### config.mk
export PLATFORM = ihp-sg13g2
export DESIGN_NAME = mt_ctrl_flat
export DESIGN_NICKNAME = d
export VERILOG_FILES = /design/src/rtl/mt_ctrl_if.sv /design/src/rtl/mt_ctrl.sv /design/src/flat_wrapper.sv
export SDC_FILE = /design/constraint.sdc
export NUM_CORES = 1
export LEC_CHECK = 0
export ABC_AREA = 1
export BUFFER_PORTS_ARGS = -buffer_cell sg13g2_buf_4
export CORE_UTILIZATION = 45
export DETAILED_ROUTE_END_ITERATION = 12
export SLEW_MARGIN = 10
export SYNTH_ARGS = -nofsm -noshare
export SYNTH_HDL_FRONTEND = slang
export SYNTH_SLANG_ARGS = --single-unit
export TNS_END_PERCENT = 10
### constraint.sdc
create_clock -name clk -period 4.8 [get_ports clk]
set_clock_uncertainty 0.05 [all_clocks]
set_input_delay 0.48 -clock clk [delete_from_list [all_inputs] [get_ports clk]]
set_output_delay 0.48 -clock clk [all_outputs]
set_load 0.05 [all_outputs]
### src/rtl/mt_ctrl_if.sv
// Handshake and state-memory bus between the MT controller and its driver.
// The slave modport is the controller; the master modport is the twist engine/host side.
interface mt_ctrl_if;
  logic        start;
  logic [31:0] seed;
  logic        rn_req;
  logic        done_twist;
  logic        valid_rn;
  logic [1:0]  current_state;
  logic        seed_we;
  logic [9:0]  seed_addr;
  logic [31:0] seed_data;
  logic        busy;
  logic        seeded;
  logic        block_done;
  logic [9:0]  rn_count;
  logic        count_err;

  modport master (
    output start, seed, rn_req, done_twist, valid_rn,
    input  current_state, seed_we, seed_addr, seed_data,
    input  busy, seeded, block_done, rn_count, count_err
  );

  modport slave (
    input  start, seed, rn_req, done_twist, valid_rn,
    output current_state, seed_we, seed_addr, seed_data,
    output busy, seeded, block_done, rn_count, count_err
  );
endinterface

### src/rtl/mt_ctrl.sv
// Mersenne-Twister sequencing controller: seeds the state memory, then runs
// twist blocks on request, counting tempered outputs and flagging short blocks.
module mt_ctrl #(
  parameter int unsigned N            = 624,
  parameter logic [31:0] INIT_MULT    = 32'd1812433253,
  parameter int unsigned DRAIN_CYCLES = 5,
  parameter int unsigned EXPECTED_RN  = 624
) (
  input logic      clk,
  input logic      rst_n,
  mt_ctrl_if.slave bus
);

  typedef enum logic [2:0] {
    S_IDLE,
    S_SEED,
    S_TWIST,
    S_TWIST_WRAP,
    S_DRAIN,
    S_READY
  } state_t;

  localparam logic [1:0] MODE_IDLE  = 2'b00;
  localparam logic [1:0] MODE_SEED  = 2'b01;
  localparam logic [1:0] MODE_TWIST = 2'b10;
  localparam logic [1:0] MODE_DRAIN = 2'b11;

  localparam logic [9:0] ADDR_LAST  = 10'(N - 1);
  localparam logic [9:0] RN_EXPECT  = 10'(EXPECTED_RN);
  localparam logic [9:0] RN_MAX     = 10'd1023;
  localparam logic [7:0] DRAIN_LAST = 8'(DRAIN_CYCLES - 1);

  state_t      state;
  logic [7:0]  drain_cnt;
  logic        pending;
  logic [1:0]  current_state;
  logic        seed_we;
  logic [9:0]  seed_addr;
  logic [31:0] seed_data;
  logic        busy;
  logic        seeded;
  logic        block_done;
  logic [9:0]  rn_count;
  logic        count_err;

  logic [31:0] seed_mix;
  logic [31:0] seed_next;
  logic [9:0]  rn_next;

  // Next seed word is derived from the word currently on the write port.
  always_comb begin
    seed_mix  = seed_data ^ (seed_data >> 30);
    seed_next = INIT_MULT * seed_mix + {22'd0, seed_addr} + 32'd1;
    rn_next   = rn_count;
    if (bus.valid_rn && (rn_count != RN_MAX)) begin
      rn_next = rn_count + 10'd1;
    end
  end

  always_ff @(posedge clk or negedge rst_n) begin
    if (!rst_n) begin
      state         <= S_IDLE;
      drain_cnt     <= 8'd0;
      pending       <= 1'b0;
      current_state <= MODE_IDLE;
      seed_we       <= 1'b0;
      seed_addr     <= 10'd0;
      seed_data     <= 32'd0;
      busy          <= 1'b0;
      seeded        <= 1'b0;
      block_done    <= 1'b0;
      rn_count      <= 10'd0;
      count_err     <= 1'b0;
    end else begin
      block_done <= 1'b0;

      if (state inside {S_TWIST, S_TWIST_WRAP, S_DRAIN}) begin
        rn_count <= rn_next;
        if (bus.rn_req) begin
          pending <= 1'b1;
        end
      end

      case (state)
        S_IDLE, S_READY: begin
          // Start takes priority; a same-cycle or pending request is dropped.
          if (bus.start) begin
            state         <= S_SEED;
            current_state <= MODE_SEED;
            busy          <= 1'b1;
            seeded        <= 1'b0;
            pending       <= 1'b0;
            seed_we       <= 1'b1;
            seed_addr     <= 10'd0;
            seed_data     <= bus.seed;
          end else if ((state == S_READY) && (pending || bus.rn_req)) begin
            state         <= S_TWIST;
            current_state <= MODE_TWIST;
            busy          <= 1'b1;
            pending       <= 1'b0;
            rn_count      <= 10'd0;
          end
        end

        S_SEED: begin
          if (seed_addr == ADDR_LAST) begin
            state         <= S_READY;
            current_state <= MODE_IDLE;
            busy          <= 1'b0;
            seeded        <= 1'b1;
            seed_we       <= 1'b0;
            seed_addr     <= 10'd0;
          end else begin
            seed_addr <= seed_addr + 10'd1;
            seed_data <= seed_next;
          end
        end

        S_TWIST: begin
          if (bus.done_twist) begin
            state <= S_TWIST_WRAP;
          end
        end

        S_TWIST_WRAP: begin
          state         <= S_DRAIN;
          current_state <= MODE_DRAIN;
          drain_cnt     <= 8'd0;
        end

        S_DRAIN: begin
          // The final drain cycle's strobe still counts toward the error check.
          if (drain_cnt == DRAIN_LAST) begin
            state         <= S_READY;
            current_state <= MODE_IDLE;
            busy          <= 1'b0;
            block_done    <= 1'b1;
            count_err     <= (rn_next != RN_EXPECT);
          end else begin
            drain_cnt <= drain_cnt + 8'd1;
          end
        end

        default: begin
          state         <= S_IDLE;
          current_state <= MODE_IDLE;
          busy          <= 1'b0;
          seed_we       <= 1'b0;
        end
      endcase
    end
  end

  assign bus.current_state = current_state;
  assign bus.seed_we       = seed_we;
  assign bus.seed_addr     = seed_addr;
  assign bus.seed_data     = seed_data;
  assign bus.busy          = busy;
  assign bus.seeded        = seeded;
  assign bus.block_done    = block_done;
  assign bus.rn_count      = rn_count;
  assign bus.count_err     = count_err;

endmodule

### src/flat_wrapper.sv
// flat-port wrapper written by rule: the top's interface ports become plain ports
module mt_ctrl_flat 
#(
  parameter int unsigned N            = 624,
  parameter logic [31:0] INIT_MULT    = 32'd1812433253,
  parameter int unsigned DRAIN_CYCLES = 5,
  parameter int unsigned EXPECTED_RN  = 624
)
  (clk, rst_n, bus_start, bus_seed, bus_rn_req, bus_done_twist, bus_valid_rn, bus_current_state, bus_seed_we, bus_seed_addr, bus_seed_data, bus_busy, bus_seeded, bus_block_done, bus_rn_count, bus_count_err);
  mt_ctrl_if bus_i ();
  input logic clk;
  input logic rst_n;
  input wire logic [$bits(bus_i.start)-1:0] bus_start;
  input wire logic [$bits(bus_i.seed)-1:0] bus_seed;
  input wire logic [$bits(bus_i.rn_req)-1:0] bus_rn_req;
  input wire logic [$bits(bus_i.done_twist)-1:0] bus_done_twist;
  input wire logic [$bits(bus_i.valid_rn)-1:0] bus_valid_rn;
  output wire logic [$bits(bus_i.current_state)-1:0] bus_current_state;
  output wire logic [$bits(bus_i.seed_we)-1:0] bus_seed_we;
  output wire logic [$bits(bus_i.seed_addr)-1:0] bus_seed_addr;
  output wire logic [$bits(bus_i.seed_data)-1:0] bus_seed_data;
  output wire logic [$bits(bus_i.busy)-1:0] bus_busy;
  output wire logic [$bits(bus_i.seeded)-1:0] bus_seeded;
  output wire logic [$bits(bus_i.block_done)-1:0] bus_block_done;
  output wire logic [$bits(bus_i.rn_count)-1:0] bus_rn_count;
  output wire logic [$bits(bus_i.count_err)-1:0] bus_count_err;
  assign bus_i.start = bus_start;
  assign bus_i.seed = bus_seed;
  assign bus_i.rn_req = bus_rn_req;
  assign bus_i.done_twist = bus_done_twist;
  assign bus_i.valid_rn = bus_valid_rn;
  assign bus_current_state = bus_i.current_state;
  assign bus_seed_we = bus_i.seed_we;
  assign bus_seed_addr = bus_i.seed_addr;
  assign bus_seed_data = bus_i.seed_data;
  assign bus_busy = bus_i.busy;
  assign bus_seeded = bus_i.seeded;
  assign bus_block_done = bus_i.block_done;
  assign bus_rn_count = bus_i.rn_count;
  assign bus_count_err = bus_i.count_err;
  mt_ctrl #(.N(N), .INIT_MULT(INIT_MULT), .DRAIN_CYCLES(DRAIN_CYCLES), .EXPECTED_RN(EXPECTED_RN)) u_core (.clk(clk), .rst_n(rst_n), .bus(bus_i));
endmodule
==> results of run 1 <==
[layout make-up]
class	count	share of cell area (%)
sequential	71	14.51
clock inverter	9	0.2044
clock buffer	17	3.126
inverter	203	4.829
timing repair buffer	165	7.917
multi-input combinational	1619	69.41
[layout by cell type, fill, tap and decap left out, drive strengths merged]
cell type,n
nand2,372
xnor2,243
inv,212
xor2,186
nor2,185
buf,182
a21oi,130
o21ai,112
nand3,106
nor2b,78
dfrbpq,71
a21o,58
nand2b,52
and2,33
nor3,29
a22oi,10
nand4,8
nand3b,7
or2,4
nor4,3
a221oi,2
and3,1
[flip-flops by register name (all words and copies together), names as in the netlist]
register	flops
u_core.bus.block_done	1
u_core.bus.seeded	1
u_core.bus.rn_count	10
u_core.bus.seed_we	1
u_core.bus.busy	1
u_core.bus.seed_data	32
u_core.drain_cnt	8
u_core.bus.current_state	2
u_core.bus.seed_addr	10
u_core.bus.count_err	1
u_core.pending	1
u_core.state	3
[stage by stage]
step | setup WS (ps) | utilization, % | hold slack (ps)
after floorplan | 1174 | - | 212.8
after CTS | 565.9 | 47.95 | 235.9
final | 620.5 | 47.95 | 238.7
after global routing | 187.5 | 47.95 | 243.2
after global placement | 657.9 | 46.35 | 227.2
after detailed placement | 582.0 | 46.35 | 226.5
[logic make-up after synthesis]
| group | synth area share (%) |
|---|---|
| AO/OA/AOI/OAI | 13.69 |
| AND/OR/NAND/NOR | 32.18 |
| flip-flops | 15.32 |
| XOR/XNOR | 27.43 |
| buffers and inverters | 11.39 |
[synth_stat cells, types with 44 or more instances]
| library cell | instances |
|---|---|
| o21ai_1 | 112 |
| nand2_1 | 315 |
| nor2b_1 | 77 |
| a21oi_1 | 123 |
| a21o_1 | 58 |
| nand2_2 | 57 |
| inv_1 | 190 |
| nand2b_1 | 44 |
| nand3_1 | 106 |
| dfrbpq_1 | 71 |
| nor2_1 | 172 |
| xnor2_1 | 243 |
| xor2_1 | 186 |
[layer usage]
layer	up-vias	part of all wire (%)	GRT usage (%)
Metal5	-	0.0042	0
Metal4	2	3.4	0.3760
Metal3	216	44	15.04
Metal2	5338	52	22.64
Metal1	6462	-	-
[worst max-delay path, delay by kind of cell, from the launching register on]
kind	cells	cell delay (ps)
compound gates	2	150
xor+xnor	4	600
buf+inv	3	460
simple gates	31	2530
flops	1	280
[worst min path at each step]
stage               slack (ps)  depth (start not counted)               to
floorplan                  210                          2   u_core.pending
global placement           230                          2   u_core.pending
detailed placement         230                          2   u_core.pending
CTS                        240                          2   u_core.pending
global route               240                          1  u_core.bus.busy
finish                     240                          2   u_core.pending
==> flow_metrics.tcl, run 1 <==
set metrics [dict create \
    yosys.cell_types.count 34 \
    clockRootBuffer "buf_8" \
    tns_ps 0 \
    post-cts-setup-buffer-count 0 \
    failed_checks "max-fanout violations" \
    nNetsFinal 2115 \
    drive_above_1_share_pct 10.32 \
    diodes 0 \
    dpl-instance-area_mm2 0.02317 \
    setup_viol 0 \
    die_w_um 259.6 \
    grt_antenna_before_repair 0 \
    port_buffers 96 \
    initial_core_util_pct 45.41 \
    drv_fanout 1 \
    rr_startpoint "u_core.bus.seed_data[7]" \
    design_area_mm2 0.02397 \
    status "finished, violations left" \
    slew_headroom_pct 85.07 \
    hold_buffers 0 \
    worstPathArrival_ps 4320 \
    rows 59 \
    dr.pass1.iters 5 \
    die_y_um 259.6 \
    overflow 0 \
    cts.path.max_buffers 2 \
    dr_total_vias 12020 \
    crit_path_max_fanout 7 \
    r2r_cells 40 \
    instances_no_fill 2084 \
    avgSynthCellArea_um2 11.39 \
    h-tree-depth 4 \
    grt_pass1_vias 12040 \
    path_common_cell "nand2_2" \
    cts_resized 0 \
    slew_viol_final 0 \
    synth.top_cell.area_share_pct 15.54 \
    report.final.hold_viol_count 0 \
    period_share_pct 87.07 \
    place.gp.congestion 0.5187 \
    metal2Wirelength_um 24970 \
    end_kind "flop" \
    crit_required_ps 4940 \
    synthCells 1994 \
    worst_hold_path_type "flop to flop" \
    grt_max_degree 17 \
    gr-usage-all-layers_pct 9.313 \
    grt_pass1_wl_um 75690 \
    clk_latency_ps 310 \
    n_tap_cell 0 \
    critPathLaunchType "flop" \
    drc_errors 0 \
    clkSlewWorstSetupHoldPaths_ps 30 \
    metal4_length_um 1608 \
    crit_path_max_incr_delay_ps 280 \
    multi_input_area_mm2 0.01664 \
    fin_crit_ps 4180 \
    yosys.area.top_type "xnor2_1" \
    cts_tree "done" \
    dp.cells 2058 \
    io_pins 97 \
    seq_area_mm2 0.003478 \
    min-delay-start "u_core.pending" \
    dr_wl_metal3_um 21280 \
    drt-initial-drc-count 542 \
    seq_area_frac_synth_pct 15.32 \
    startpoint "u_core.bus.seed_data[7]" \
    ys_ff_latch 71 \
    ys_warn_count 1 \
    fp.coreArea_mm2 0.04999 \
    slowest_stage "dfrbpq_1" \
    max_freq_mhz 239.3 \
    worstSetupPathType "flop to flop" \
    ys.flop_type "dfrbpq_1" \
    routed_via_density 5.767 \
    nFillCells 3170 \
    wl_um 47860 \
    cap_violations 0 \
    rrSetupSlack_ps 620 \
    rsz0062_at_grt "false" \
    synthTopCellsByArea "xnor2_1 (16%), dfrbpq_1 (15%), xor2_1 (12%)" \
    numClockSinks 71 \
    drtAntennaViolNets 0 \
    synthesis.area_mm2 0.02270 \
    avgRoutedWirePerCell_um 22.97 \
    dieArea_mm2 0.06740 \
    endpoint "u_core.bus.seed_data[31]" \
    syn_nets 2032 \
    worst_pin_slew_ps 374.5 \
    timing.rr.end "u_core.bus.seed_data[31]" \
    synthToLayoutAreaGrowth_pct 5.586 \
    dp_hpwl_um 40970 \
    cts_buffers 17 \
]
Power of run 1 is not shown: default switching activity piles up to over one toggle a cycle in this logic, so the estimate is an artifact.
==> run 2, diff against run 1 <==
- CORE_ASPECT_RATIO: not set -> 0.5
==> run 2 against run 1 <==
Compared with the run above: core utilization is 0.85 points higher; count of clock-buffer cells in the layout is the same; non-clock buffer count rose by 1; die area grew 1.4%; highest routed layer unchanged; fmax decreased by 2.4%; the flow still finishes with violations (max-fanout violations); sequential share of layout area about the same; setup slack got worse by 100 ps; wire length rose by 0.19%.
==> flow_metrics.tcl, run 2 (synthesis gave the netlist of run 1 again) <==
set metrics [dict create \
    status "finished, violations left" \
    failed_checks "max-fanout violations" \
    startpoint "u_core.bus.seed_data[31]" \
    dr_wl_metal3_um 24000 \
    die_w_um 352.7 \
    cts_buffers 17 \
    final_common_cell "nand2_1" \
    die_y_um 193.8 \
    fp.coreArea_mm2 0.04917 \
    cap_violations 0 \
    endpoint "u_core.bus.seed_data[26]" \
    worstPathArrival_ps 4340 \
    h-tree-depth 4 \
    metal2Wirelength_um 22860 \
    slew_viol_final 0 \
    drtAntennaViolNets 0 \
    crit_path_max_fanout 8 \
    drt-initial-drc-count 513 \
    numClockSinks 71 \
    slowest_stage "dfrbpq_1" \
    drc_errors 0 \
    avgRoutedWirePerCell_um 23.00 \
    fin_crit_ps 4281 \
    clk_latency_ps 230 \
    clockRootBuffer "buf_16" \
    diodes 0 \
    worstSetupPathType "flop to flop" \
    max_freq_mhz 233.6 \
    cts.path.max_buffers 2 \
    path_common_cell "xnor2_1" \
    drive_above_1_share_pct 10.22 \
    overflow 0 \
    synthToLayoutAreaGrowth_pct 5.698 \
    dr.pass1.iters 5 \
    n_tap_cell 0 \
    rows 41 \
    rr_startpoint "u_core.bus.seed_data[31]" \
    grt_pass1_vias 11860 \
    routed_via_density 5.635 \
    dp_hpwl_um 41170 \
    grt_max_degree 17 \
    timing.rr.end "u_core.bus.seed_data[26]" \
    grt_pass1_wl_um 73920 \
    metal4_length_um 1040 \
    drv_fanout 1 \
    design_area_mm2 0.02400 \
    top_register "u_core.bus.seed_data" \
    end_kind "flop" \
    rrSetupSlack_ps 520 \
    port_buffers 96 \
    slew_headroom_pct 85.58 \
    cts_tree "done" \
    post-cts-setup-buffer-count 0 \
    setup_viol 0 \
    nNetsFinal 2116 \
    hold_buffers 0 \
    gr-usage-all-layers_pct 9.216 \
    period_share_pct 89.19 \
    dpl-instance-area_mm2 0.02318 \
    worst_hold_path_type "flop to flop" \
    io_pins 97 \
    r2r_cells 28 \
    critPathLaunchType "flop" \
    wl_um 47950 \
    grt_antenna_before_repair 0 \
    crit_path_max_incr_delay_ps 260 \
    place.gp.congestion 0.5162 \
    clkSlewWorstSetupHoldPaths_ps 30 \
    largest_register_ffs 32 \
    reg_top3 "u_core.bus.seed_data: 32 flops, u_core.bus.rn_count: 10 flops, u_core.bus.seed_addr: 10 flops" \
    cts_resized 0 \
    dieArea_mm2 0.06836 \
    crit_required_ps 4860 \
    rsz0062_at_grt "false" \
    worst_pin_slew_ps 361.5 \
    dr_total_vias 11750 \
    tns_ps 0 \
    report.final.hold_viol_count 0 \
    initial_core_util_pct 46.17 \
    final_cell_mix "nand2_1 (315), xnor2_1 (243), inv_1 (199)" \
]
[run 2: worst min-delay path by stage]
| stage | end | depth (start not counted) | start |
|---|---|---|---|
| 2_1_floorplan | u_core.pending | 2 | u_core.pending |
| 3_3_place_gp | u_core.pending | 2 | u_core.pending |
| 3_5_place_dp | u_core.pending | 2 | u_core.pending |
| 4_1_cts | u_core.pending | 2 | u_core.pending |
| 5_1_grt | u_core.pending | 2 | u_core.pending |
| 6_report | u_core.drain_cnt[2] | 2 | u_core.drain_cnt[2] |
[run 2: through the flow]
stage                     hold WS [ps]  utilization (%)  worst slack, ps  instances
after floorplan                  212.8                -             1174       1994
after global placement           224.7            47.13            533.8       2059
after detailed placement         229.3            47.13            535.8       2059
after CTS                        237.0            48.80            515.0       2085
after global routing             258.3            48.80            19.56       2085
final                            236.7            48.80            518.9       2085
[run 2: worst max-delay path, delay by kind of cell (launching register included)]
family	cells	cell delay (ps)
simple gates	8	870
flops	1	260
buf+inv	2	310
compound gates	6	580
xor+xnor	12	2100
[run 2: cell type report]
| type | instances | area (um2) |
|---|---|---|
| fillers | 3094 | 25170 |
| multi-input cells | 1619 | 16640 |
| flip-flops and latches | 71 | 3478 |
| repair buffers | 166 | 1901 |
| inverters | 203 | 1158 |
| clock buffers | 17 | 771.1 |
| clock inverters | 9 | 48.99 |
[run 2: layer usage]
layer | vias to the layer above | part of all wire, % | track usage [%]
Metal4 | 6 | 2.2 | 0
Metal1 | 6462 | - | -
Metal2 | 5123 | 48 | 19.79
Metal5 | - | 0.10 | 0
Metal3 | 159 | 50 | 17.23
Power of run 2 is left out for the same reason.
==> run 3, diff against run 2 <==
--- a/config.mk
+++ b/config.mk
@@ -9,5 +9,8 @@
 export BUFFER_PORTS_ARGS = -buffer_cell sg13g2_buf_4
+export CELL_PAD_IN_SITES_DETAIL_PLACEMENT = 1
+export CELL_PAD_IN_SITES_GLOBAL_PLACEMENT = 2
 export CORE_ASPECT_RATIO = 0.5
-export CORE_UTILIZATION = 45
+export CORE_UTILIZATION = 35
 export DETAILED_ROUTE_END_ITERATION = 12
+export PLACE_DENSITY_LB_ADDON = 0.1
 export SLEW_MARGIN = 10
==> constraint.sdc (replaced) <==
create_clock -name clk -period 4.8 [get_ports clk]
set_clock_uncertainty 0.05 [all_clocks]
set_input_delay 0.24 -clock clk [delete_from_list [all_inputs] [get_ports clk]]
set_output_delay 0.24 -clock clk [all_outputs]
set_load 0.05 [all_outputs]
==> run 3 against run 2 <==
Compared with the run above: the flow still finishes with violations (max-fanout violations); critical path type unchanged; register-to-register slack gained 40 ps; global-route usage shrank 0.21 points; non-clock buffer count grew 5; final area grew 0.18%; highest routed layer is now Metal4; count of clock-buffer cells in the layout is the same.
==> flow_metrics.tcl, run 3 (synthesis gave the netlist of run 1 again) <==
set metrics [dict create \
    worstPathArrival_ps 4310 \
    wl_um 58030 \
    period_share_pct 88.38 \
    failed_checks "max-fanout violations" \
    drv_fanout 1 \
    path_common_cell "nand2_2" \
    clk_latency_ps 240 \
    clockRootBuffer "buf_16" \
    slowest_stage "dfrbpq_1" \
    reg_top3 "u_core.bus.seed_data: 32 flops, u_core.bus.rn_count: 10 flops, u_core.bus.seed_addr: 10 flops" \
    slew_viol_final 0 \
    gr-usage-all-layers_pct 9.001 \
    worst_pin_slew_ps 388.7 \
    fin_crit_ps 4242 \
    worst_hold_path_type "primary input to flop" \
    worstSetupPathType "flop to flop" \
    critPathLaunchType "flop" \
    slew_headroom_pct 84.50 \
    crit_required_ps 4860 \
    initial_core_util_pct 35.55 \
    end_kind "flop" \
    crit_path_max_fanout 8 \
    dr_total_vias 11960 \
    grt_max_degree 17 \
    top_layer "Metal4" \
    drive_above_1_share_pct 10.33 \
    grt_antenna_before_repair 0 \
    cts.path.max_buffers 2 \
    max_freq_mhz 235.7 \
    port_buffers 96 \
    tns_ps 0 \
    die_w_um 395.2 \
    place.gp.congestion 0.4959 \
    final_cell_mix "nand2_1 (314), xnor2_1 (243), inv_1 (199)" \
    report.final.hold_viol_count 0 \
    cts_buffers 17 \
    hold_end "u_core.pending" \
    drc_errors 0 \
    timing.rr.end "u_core.bus.seed_data[31]" \
    n_tap_cell 0 \
    cap_violations 0 \
    final_common_cell "nand2_1" \
    synthToLayoutAreaGrowth_pct 5.890 \
    hold_buffers 0 \
    h-tree-depth 4 \
    setup_viol 0 \
    rows 47 \
    metal4_length_um 279 \
    post-cts-setup-buffer-count 0 \
    top_register "u_core.bus.seed_data" \
    dp_hpwl_um 49890 \
    routed_via_density 5.720 \
    largest_register_ffs 32 \
    overflow 0 \
    numClockSinks 71 \
    die_y_um 215.1 \
    nNetsFinal 2121 \
    cts_resized 0 \
    metal2Wirelength_um 27980 \
    dieArea_mm2 0.08500 \
    dr_wl_metal3_um 29770 \
    rsz0062_at_grt "false" \
    min_path_cells 3 \
    status "finished, violations left" \
    min-delay-start "bus_rn_req" \
    grt_pass1_vias 13220 \
    grt_pass1_wl_um 88410 \
    avgRoutedWirePerCell_um 27.76 \
    drtAntennaViolNets 0 \
    clkSlewWorstSetupHoldPaths_ps 30 \
    rrSetupSlack_ps 560 \
    r2r_cells 39 \
    diodes 0 \
    crit_path_max_incr_delay_ps 310 \
    dr.pass1.iters 6 \
    rr_startpoint "u_core.bus.seed_data[5]" \
    cts_tree "done" \
    io_pins 97 \
    fp.coreArea_mm2 0.06387 \
    hold_ws_ps 157.5 \
    drt-initial-drc-count 366 \
]
==> run 3: cell count changes in the layout (fill, tap and decap cells not counted) <==
| cell | change |
|---|---|
| buf_1 | +3 |
| buf_2 | +2 |
| nand2_1 | -1 |
| nand2_2 | +1 |
==> run 3: metal layers <==
| layer | GRT usage, % | up-vias |
|---|---|---|
| Metal2 | 18.88 | 5428 |
| Metal1 | - | 6480 |
| Metal4 | 0 | 0 |
| Metal3 | 17.17 | 47 |
| Metal5 | 0 | - |
==> run 3: final cells by class <==
class	count	area [um2]
timing repair buffer	171	1941
clock inverter	9	48.99
clock buffer	17	771.1
sequential	71	3478
fill	4910	39830
inverter	203	1158
multi-input combinational	1619	16640
==> run 3: per-stage QoR <==
stage          instances  util, %  setup WS, ps  area, um2
5_1_grt             2090    37.64         37.57      24040
3_3_place_gp        2064    36.35         499.7      23220
6_report            2090    37.64         558.0      24040
4_1_cts             2090    37.63         416.4      24040
3_5_place_dp        2064    36.35         413.5      23220
2_1_floorplan       1994        -          1174      22700
==> run 3: worst max-delay path, delay by kind of cell (launching register included) <==
kind	cells	cell delay (ps)
compound gates	3	250
xor+xnor	2	290
buf+inv	1	260
simple gates	33	2990
flops	1	310
==> run 3: worst max path at each step <==
stage / depth (start not counted) / slack [ps] / end / start
after floorplan: 38 / 1170 / u_core.bus.seed_data[31] / u_core.bus.seed_data[30]
after global placement: 39 / 500 / u_core.bus.seed_data[31] / u_core.bus.seed_data[30]
after detailed placement: 39 / 410 / u_core.bus.seed_data[31] / u_core.bus.seed_data[30]
after CTS: 39 / 420 / u_core.bus.seed_data[31] / u_core.bus.seed_data[30]
after global routing: 38 / 40 / u_core.bus.seed_data[31] / u_core.bus.seed_data[30]
final: 39 / 560 / u_core.bus.seed_data[31] / u_core.bus.seed_data[5]
Power of run 3 is left out for the same reason.
